**src/rtl/multicycle_controller.sv**
```systemverilog
// Multi-cycle RV32I controller: Moore FSM driving datapath muxes/enables, unified memory port.
// Latency: lw 5, sw 4, R/I/lui/auipc/jal 4, branch 3, jalr 5 cycles with memory always ready.
// Backpressure: FETCH/MEMREAD/MEMWRITE stall on mem_ready=0; other states ignore it.
module multicycle_controller #(
    parameter bit USE_MEM_READY = 1'b1,
    parameter bit SUPPORT_JALR  = 1'b1,
    parameter bit TRAP_ILLEGAL  = 1'b1
) (
    input  logic       clk,
    input  logic       reset,
    input  logic [6:0] OPcode,
    input  logic [2:0] Funct3,
    input  logic [6:0] Funct7,
    input  logic       Zero,
    input  logic       LtS,
    input  logic       LtU,
    input  logic       mem_ready,
    output logic       PCWrite,
    output logic       AdrSrc,
    output logic       MemWrite,
    output logic       IRWrite,
    output logic [1:0] ResultSrc,
    output logic [1:0] ALUSrcA,
    output logic [1:0] ALUSrcB,
    output logic [3:0] ALUControl,
    output logic [2:0] ImmSrc,
    output logic       RegWrite,
    output logic       instr_done,
    output logic       illegal
);

    localparam logic [6:0] OP_LOAD   = 7'b0000011;
    localparam logic [6:0] OP_STORE  = 7'b0100011;
    localparam logic [6:0] OP_R      = 7'b0110011;
    localparam logic [6:0] OP_I      = 7'b0010011;
    localparam logic [6:0] OP_BRANCH = 7'b1100011;
    localparam logic [6:0] OP_JAL    = 7'b1101111;
    localparam logic [6:0] OP_JALR   = 7'b1100111;
    localparam logic [6:0] OP_LUI    = 7'b0110111;
    localparam logic [6:0] OP_AUIPC  = 7'b0010111;

    typedef enum logic [3:0] {
        S_FETCH, S_DECODE, S_MEMADR, S_MEMREAD, S_MEMWB, S_MEMWRITE,
        S_EXECR, S_EXECI, S_ALUWB, S_BRANCH, S_JAL, S_JALR, S_JLINK,
        S_LUI, S_AUIPC, S_ILLEGAL
    } state_t;

    // Where a bad instruction goes: sticky trap, or silently back to fetch.
    localparam state_t S_FAULT = TRAP_ILLEGAL ? S_ILLEGAL : S_FETCH;

    state_t     state_q, state_d;
    logic       mem_rdy;
    logic [1:0] alu_op;
    logic       pc_write_raw, mem_write_raw, ir_write_raw, reg_write_raw;
    logic       done_raw, illegal_raw;
    logic       take;
    logic       is_rtype;
    logic       unused_funct7;

    assign mem_rdy       = USE_MEM_READY ? mem_ready : 1'b1;
    assign is_rtype      = (OPcode == OP_R);
    assign unused_funct7 = ^{Funct7[6], Funct7[4:0]};

    // State register; reset aborts any instruction in flight.
    always_ff @(posedge clk or negedge reset) begin
        if (!reset) state_q <= S_FETCH;
        else        state_q <= state_d;
    end

    // Branch condition from Funct3 and the ALU compare flags.
    always_comb begin
        take = 1'b0;
        case (Funct3)
            3'b000:  take = Zero;
            3'b001:  take = ~Zero;
            3'b100:  take = LtS;
            3'b101:  take = ~LtS;
            3'b110:  take = LtU;
            3'b111:  take = ~LtU;
            default: take = 1'b0;
        endcase
    end

    // Immediate format depends only on the opcode, in every state.
    always_comb begin
        ImmSrc = 3'b000;
        case (OPcode)
            OP_STORE:         ImmSrc = 3'b001;
            OP_BRANCH:        ImmSrc = 3'b010;
            OP_JAL:           ImmSrc = 3'b011;
            OP_LUI, OP_AUIPC: ImmSrc = 3'b100;
            default:          ImmSrc = 3'b000;
        endcase
    end

    // Next-state and per-state datapath controls.
    always_comb begin
        state_d       = state_q;
        AdrSrc        = 1'b0;
        ResultSrc     = 2'b00;
        ALUSrcA       = 2'b00;
        ALUSrcB       = 2'b00;
        alu_op        = 2'b00;
        pc_write_raw  = 1'b0;
        mem_write_raw = 1'b0;
        ir_write_raw  = 1'b0;
        reg_write_raw = 1'b0;
        done_raw      = 1'b0;
        illegal_raw   = 1'b0;
        case (state_q)
            S_FETCH: begin
                ALUSrcB      = 2'b10;
                ResultSrc    = 2'b10;
                ir_write_raw = mem_rdy;
                pc_write_raw = mem_rdy;
                if (mem_rdy) state_d = S_DECODE;
            end
            S_DECODE: begin
                ALUSrcA = 2'b01;
                ALUSrcB = 2'b01;
                case (OPcode)
                    OP_LOAD, OP_STORE: state_d = S_MEMADR;
                    OP_R:              state_d = S_EXECR;
                    OP_I:              state_d = S_EXECI;
                    OP_BRANCH:         state_d = S_BRANCH;
                    OP_JAL:            state_d = S_JAL;
                    OP_JALR:           state_d = SUPPORT_JALR ? S_JALR : S_FAULT;
                    OP_LUI:            state_d = S_LUI;
                    OP_AUIPC:          state_d = S_AUIPC;
                    default:           state_d = S_FAULT;
                endcase
            end
            S_MEMADR: begin
                ALUSrcA = 2'b10;
                ALUSrcB = 2'b01;
                state_d = OPcode[5] ? S_MEMWRITE : S_MEMREAD;
            end
            S_MEMREAD: begin
                AdrSrc = 1'b1;
                if (mem_rdy) state_d = S_MEMWB;
            end
            S_MEMWB: begin
                ResultSrc     = 2'b01;
                reg_write_raw = 1'b1;
                done_raw      = 1'b1;
                state_d       = S_FETCH;
            end
            S_MEMWRITE: begin
                AdrSrc        = 1'b1;
                mem_write_raw = 1'b1;
                done_raw      = mem_rdy;
                if (mem_rdy) state_d = S_FETCH;
            end
            S_EXECR: begin
                ALUSrcA = 2'b10;
                ALUSrcB = 2'b00;
                alu_op  = 2'b10;
                state_d = S_ALUWB;
            end
            S_EXECI: begin
                ALUSrcA = 2'b10;
                ALUSrcB = 2'b01;
                alu_op  = 2'b10;
                state_d = S_ALUWB;
            end
            S_ALUWB: begin
                reg_write_raw = 1'b1;
                done_raw      = 1'b1;
                state_d       = S_FETCH;
            end
            S_BRANCH: begin
                ALUSrcA = 2'b10;
                alu_op  = 2'b01;
                if (Funct3 == 3'b010 || Funct3 == 3'b011) begin
                    state_d = S_FAULT;
                end else begin
                    pc_write_raw = take;
                    done_raw     = 1'b1;
                    state_d      = S_FETCH;
                end
            end
            S_JAL: begin
                ALUSrcA      = 2'b01;
                ALUSrcB      = 2'b10;
                pc_write_raw = 1'b1;
                state_d      = S_ALUWB;
            end
            // Target goes straight to PC through ResultSrc=10; datapath clears bit 0.
            S_JALR: begin
                ALUSrcA      = 2'b10;
                ALUSrcB      = 2'b01;
                ResultSrc    = 2'b10;
                pc_write_raw = 1'b1;
                state_d      = S_JLINK;
            end
            S_JLINK: begin
                ALUSrcA = 2'b01;
                ALUSrcB = 2'b10;
                state_d = S_ALUWB;
            end
            S_LUI: begin
                ALUSrcA = 2'b11;
                ALUSrcB = 2'b01;
                state_d = S_ALUWB;
            end
            S_AUIPC: begin
                ALUSrcA = 2'b01;
                ALUSrcB = 2'b01;
                state_d = S_ALUWB;
            end
            S_ILLEGAL: begin
                illegal_raw = 1'b1;
            end
            default: state_d = S_FETCH;
        endcase
    end

    // ALU operation decode; funct7[5] selects sub/sra, but never turns addi into sub.
    always_comb begin
        ALUControl = 4'b0000;
        case (alu_op)
            2'b01: ALUControl = 4'b1000;
            2'b10: begin
                if (!is_rtype && Funct3 == 3'b000)
                    ALUControl = 4'b0000;
                else
                    ALUControl = {Funct7[5] & (is_rtype | (Funct3 == 3'b101)), Funct3};
            end
            default: ALUControl = 4'b0000;
        endcase
    end

    // Enables are suppressed combinationally while reset is held low.
    always_comb begin
        PCWrite    = pc_write_raw  & reset;
        MemWrite   = mem_write_raw & reset;
        IRWrite    = ir_write_raw  & reset;
        RegWrite   = reg_write_raw & reset;
        instr_done = done_raw      & reset;
        illegal    = illegal_raw   & reset;
    end

endmodule

```
**config.mk**
```make
export PLATFORM = asap7
export DESIGN_NAME = multicycle_controller
export DESIGN_NICKNAME = d
export VERILOG_FILES = /design/src/rtl/multicycle_controller.sv
export SDC_FILE = /design/constraint.sdc
export NUM_CORES = 1
export LEC_CHECK = 0
export BUFFER_PORTS_ARGS = -buffer_cell BUFx2_ASAP7_75t_R
export CAP_MARGIN = 15
export CORE_MARGIN = 0.75
export CORE_UTILIZATION = 49
export CORNER = BC
export DETAILED_ROUTE_END_ITERATION = 8
export PLACE_DENSITY_LB_ADDON = 0.1
export REMOVE_ABC_BUFFERS = 1
export SYNTH_ARGS = -nofsm -noshare
export SYNTH_HDL_FRONTEND = slang
export SYNTH_SLANG_ARGS = --single-unit
```
**constraint.sdc**
```tcl
# times in ps, capacitances in fF
create_clock -name clk -period 560 [get_ports clk]
set_input_delay 168 -clock clk [delete_from_list [all_inputs] [get_ports clk]]
set_output_delay 168 -clock clk [all_outputs]
set_load 1 [all_outputs]
```
==> results.md, run 1 <==
- Final Hold Viols: 0
- Count of unresolved DRC violations after routing: 0
- Final sum of negative setup slack: 0 ps
- CP startpoint kind: input port
- Max FO, Critical Path: 4
- Post-DP HPWL: 222 um
- CP most frequent cell: BUFx2
- Status: completed
- Max Clk Rate: roughly 2200 MHz
- RD Place Congestion: roughly 0.52
- YS warnings: 1
- Most flop-heavy register: state_q
- DIE AREA: around 43 um^2
- Clock tree from TritonCTS: done
- Chain of cells forming the critical path: BUFx2 > AND2x2 > AO21x1 > AO32x1 > OA21x2 > OA211x2 > BUFx2
- Wirelength, routed: 280 um
- Actual transition at the worst max-transition pin: between 100 and 150 ps
- Vias after detailed routing: 1257
- CP Capture Type: output port
- Wirelength per Cell: 1.44 um
- Arrival time of data at the critical path endpoint: 294 ps
- Dominant delay contributor by cell family on the critical path: compound AO/OA/AOI/OAI gates
- Most common library cells after synthesis: INVx1 (18), AND3x1 (13), AND2x2 (12)
- Skew-Pair Late Insertion Delay: 25 ps
- Worst clock skew on the final layout: 0.831 ps
- Total routing usage reported by global routing: 7.88%
- Cells taking the most area after synthesis: DFFASRHQNx1 (12%), AND3x1 (9.0%), AND2x2 (8.3%)
- Cell with the most instances after synthesis: INVx1
- Largest incremental delay on the critical path: 23 ps
- Period Utilization, post-route: 82.4%
- Number of iterations in the first detailed-routing pass: 2
- Required time at the endpoint of the critical path: 392 ps
- Die X: 6.59 um
- Final antenna-violating net count: 0
- Initial Util: 51.4%
- Number of buffers added for setup after CTS: 0
- Clock Sink Count: 4
- Max-Cap Viols: 0
- Clock root cell: BUFx2
- Number of register bits inferred by synthesis: 4
- Final max-slew violation count: 0
- Power density cells: roughly 13000 nW/um^2
- Most frequently used flop master after synthesis: DFFASRHQNx1
- TritonCTS buffer count: 3
- Synthesis-to-finish area growth: 26.8%
- Unrepaired setup endpoints after global routing: no
- Min cycle time layout: about 460 ps
- Iter 0 DRT Violations: 45
- Path type of the worst setup path: in -> out
- Floorplan core area: 24.7 um^2
- Worst hold-check slack: about 73 ps
- Hold/Removal Path Class: reg -> reg
- Standard cell with the maximum stage delay on the critical path: AO32x1
- CTS H-tree depth: 1
- Post-synthesis cell type with the largest combined area: DFFASRHQNx1
- GRT overflow: 0
- Worst slew slack as a fraction of its limit: 65.2%
- PortBufs: 36
- Std cell rows: 18
- Die Span Y: between 6 and 7 um
- Netlist Area Pre-Place: between 10 and 15 um^2
- Routed vias/inst: roughly 6.4
- Flip-flop count of the largest register after layout: 4
- Antenna fix cells: 0
- Leakage component of the power: roughly 0.0097 uW
- Total I/O pin count: 43
- Number of nets in the final layout: 184
- Fraction of registers with async set or reset after synthesis: 100%
- Vias in the first global route: 1214
- Fraction of layout instances using a drive strength above 1: 46.5%
- Cts-stage hold buffer count: 0
- Post-CTS sizing: 0
- Number of buffer and inverter instances along the worst setup path: 2
- Distinct cell type count of the synthesized netlist: 29
- Pin count of the biggest net entering global routing: 20
- Clock Tree Buf Depth: 2
- Leading registers by flop count: state_q (4)
- Count of mapped cells out of synthesis: 124
- Final setup violation count: 0
- Seq/Total Area, Yosys: 12.0%
- Peak VDD IR: 4.23 mV
- Mean post-synth cell area: 0.102 um^2
- Top cell type's share of synthesized area: 12.0%
- First-pass GRT wire length: around 460 um
- Clk pin slew, worst setup/hold paths: 7 ps
-- layout by cell type (no fill, tap or decap), drive strengths merged, types with 4 or more instances in the layout --
master and n:
TIEHI 4, XOR2 4, AND2 12, DFFASRHQN 4
OA211 6, AO32 4, AO21 9, INV 18
NAND2 8, AND3 13, AND4 4, NOR2 6
BUF 39, OA21 9
-- worst paths after layout --
path | start | endpoint | slack (ps) | cells past startpoint
max | Funct3[1] | PCWrite | 98 | 7
min | state_q[2] | state_q[2] | 73 | 1
max reg2reg | state_q[0] | state_q[2] | 318 | 5
min reg2reg | state_q[2] | state_q[2] | 73 | 1
max in group asynchronous | reset | state_q[2] | 409 | 1
min in group asynchronous | reset | state_q[3] | 142 | 1
-- per-stage QoR --
step           area (um^2)  std cells  setup slack (ps)  power, uW  utilization, %
3_5_place_dp          15.9        192              98.6        196            64.3
3_3_place_gp          15.9        192              99.8        194            64.3
6_report              16.1        195              98.5        207            65.2
2_1_floorplan         12.2        120               134        159               -
4_1_cts               16.1        195              98.3        207            65.2
5_1_grt               16.1        195              95.2        216            65.2
-- final cells by class --
| class | instances | area (um^2) |
|---|---|---|
| Fill cell | 157 | 8.59 |
| Timing Repair Buffer | 36 | 2.62 |
| Clock buffer | 3 | 0.219 |
| Multi-Input combinational cell | 94 | 9.71 |
| Sequential cell | 4 | 1.52 |
| Tap cell | 36 | 1.05 |
| Tie cell | 4 | 0.175 |
| Inverter | 18 | 0.787 |
-- metal layers --
| metal | routed length, um | part of all wire [%] | vias up | track usage, % |
|---|---|---|---|---|
| M1 | - | - | 508 | - |
| M2 | 99 | 35 | 654 | 15.4 |
| M3 | 137 | 49 | 83 | 17.2 |
| M4 | 34 | 12 | 12 | 2.99 |
| M5 | 9 | 3.2 | 0 | 2.38 |
| M6 | 0 | 0 | 0 | 0 |
| M7 | 0 | 0 | - | 0 |
-- power breakdown --
group	leakage (uW)	total (uW)	switching [uW]	internal, uW
combinational	0.00912	150	62.4	87.4
sequential	0.000456	46.5	27.4	19.1
clock	0.000130	11.1	4.04	7.04
-- kinds of logic after synthesis --
kind of cell,count (synthesis),share of synthesized area [%]
DFF,4,12.0
AOI/OAI and AO/OA,36,32.3
and+or+nand+nor,53,38.0
buffers and inverters,25,11.1
adders and majority gates,1,1.03
xor gates and xnor gates,4,5.17
other,1,0.345
-- worst reg2reg max path: stages (launching register included) --
cell	delay, ps
DFFASRHQNx1	82
XOR2x1	39
OR4x1	34
OA211x2	33
OA211x2	29
AOI22x1	11
No activity file was read; power rests on OpenSTA's default activity.
==> run 2, diff against run 1 <==
clock period = 440 ps   (was 560 ps; I/O delays follow)
==> results.md, run 2 (synthesized netlist as in run 1, its figures left out) <==
- Total I/O pin count: 43
- Unrepaired setup endpoints after global routing: no
- CTS H-tree depth: 1
- Comb pwr share: roughly three quarters
- GRT overflow: 0
- Max-Cap Viols: 0
- Commonest non-fill, non-tap cells in the layout: BUFx2 (39), INVx1 (18), AND3x1 (13), AND2x2 (12)
- Final antenna-violating net count: 0
- Max Clk Rate: 2570 MHz
- CP Capture Type: output port
- TritonCTS buffer count: 3
- Global-route layer with the greatest usage: M3
- Leading registers by flop count: state_q (4)
- Relative contribution of sequential cells to total power: 19.4%
- Clock Sink Count: 4
- DIE AREA: 43.4 um^2
- Synthesis-to-finish area growth: 27.5%
- Total length of routed M3 wires: 138 um
- Leakage component of the power: about 0.01 uW
- Routed wire length on M4: 29 um
- Die Span Y: ~6.6 um
- Clk pin slew, worst setup/hold paths: 7 ps
- Arrival time of data at the critical path endpoint: 257 ps
- Multi-input gate area: 9.71 um^2
- M2 demand-to-capacity share in global routing: roughly 16%
- Die X: 6.59 um
- Final max-slew violation count: 0
- Period Utilization, post-route: between 80 and 90%
- PortBufs: 36
- Iter 0 DRT Violations: 33
- Number of non-filler instances in the completed layout: 196
- Count of unresolved DRC violations after routing: 0
- Routed vias/inst: between 6 and 7
- Floorplan core area: 24.7 um^2
- Most flop-heavy register: state_q
- Worst clock skew on the final layout: approximately 0.81 ps
- Skew-Pair Late Insertion Delay: 25 ps
- Post-DP HPWL: between 200 and 250 um
- Max FO, Critical Path: 4
- Worst slew slack as a fraction of its limit: 65.9%
- Final sum of negative setup slack: 0 ps
- Grt M3 use: 17.8%
- Net Switching: 119 uW
- Vias in the first global route: 1172
- Antenna fix cells: 0
- Min cycle time layout: 389 ps
- Clk pwr share: 5.3%
- Clock root cell: BUFx2
- Total routing usage reported by global routing: 8.03%
- Number of buffers added for setup after CTS: 0
- Vias after detailed routing: 1236
- Initial Util: 51.4%
- DP Cell Count: between 150 and 200
- Clock Tree Buf Depth: 2
- Final setup violation count: 0
- Cts-stage hold buffer count: 0
- Required time at the endpoint of the critical path: 308 ps
- Number of filler cells placed in the layout: 168
- Actual transition at the worst max-transition pin: ~110 ps
- Post-CTS sizing: 0
- Path type of the worst setup path: in -> out
- RD Place Congestion: about 0.52
- M2 WL: 98 um
- Internal cell power: 146 uW
- Peak VDD IR: 5.09 mV
- Final Hold Viols: 0
- Std cell rows: 18
- GR M4 Demand/Resource: ~2.5%
- Most common cell after layout, fill and taps aside: BUFx2
- Number of iterations in the first detailed-routing pass: 2
- Fraction of layout instances using a drive strength above 1: 46.9%
- CP startpoint kind: input port
- Hold/Removal Path Class: reg -> reg
- Clock tree from TritonCTS: done
- Sequential standard cell area: 1.52 um^2
- Wirelength per Cell: roughly 1.4 um
- Flip-flop count of the largest register after layout: 4
- Power density cells: 16300 nW/um^2
- Switching share of total power: 44.9%
- Wirelength, routed: between 200 and 300 um
- Pin count of the biggest net entering global routing: 20
- Status: completed
- Power Total: 264 uW
- Number of nets in the final layout: between 150 and 200
- First-pass GRT wire length: 465 um
## run 2: cell types whose count changed in the layout (fill, tap and decap cells not counted), sizes merged
cell and change:
BUF +1
## run 2: power by group through the flow
stage	registers, uW	clock network, uW	logic [uW]
2_1_floorplan	54.0	0	148
3_5_place_dp	51.5	0	200
3_3_place_gp	50.8	0	198
5_1_grt	52.8	14.5	209
4_1_cts	51.5	14.1	200
6_report	51.2	14.0	199
## run 2: cell type report
cell class / count / share of cell area (%)
clock buffers: 3 / 1.35
flip-flops and latches: 4 / 9.38
inverters: 18 / 4.87
well taps: 36 / 6.49
repair buffers: 37 / 16.8
tie cells: 4 / 1.08
multi-input cells: 94 / 60.1
## run 2: worst max-delay path: stages
cell and delay (ps):
BUFx2 14, AND2x2 16, AO21x1 18, AO32x1 24
OA21x2 17, OA211x2 21, BUFx2 15
## run 2: path summary, 6_finish.rpt
path	startpoint	endpoint	slack (ps)	depth (start not counted)
max in group asynchronous	reset	state_q[1]	325	1
max	Funct3[1]	PCWrite	51	7
min	state_q[2]	state_q[2]	72	1
min in group asynchronous	reset	state_q[3]	106	1
min reg2reg	state_q[2]	state_q[2]	72	1
max reg2reg	state_q[0]	state_q[2]	200	5
## run 2: layer usage
| metal | part of all wire [%] | up-vias |
|---|---|---|
| M3 | 51 | 77 |
| M4 | 11 | 9 |
| M6 | 0 | 0 |
| M1 | - | 511 |
| M7 | 0 | - |
| M5 | 2.6 | 0 |
| M2 | 36 | 639 |
## run 2: stage by stage
stage	util [%]	cell area (um^2)	setup WS [ps]	hold slack, ps
final	65.5	16.2	51.1	72.3
after global routing	65.5	16.2	47.1	74.6
after CTS	65.5	16.2	51.0	73.4
after detailed placement	64.7	16.0	51.3	73.0
after global placement	64.7	16.0	51.8	71.2
after floorplan	-	12.2	85.7	64.8
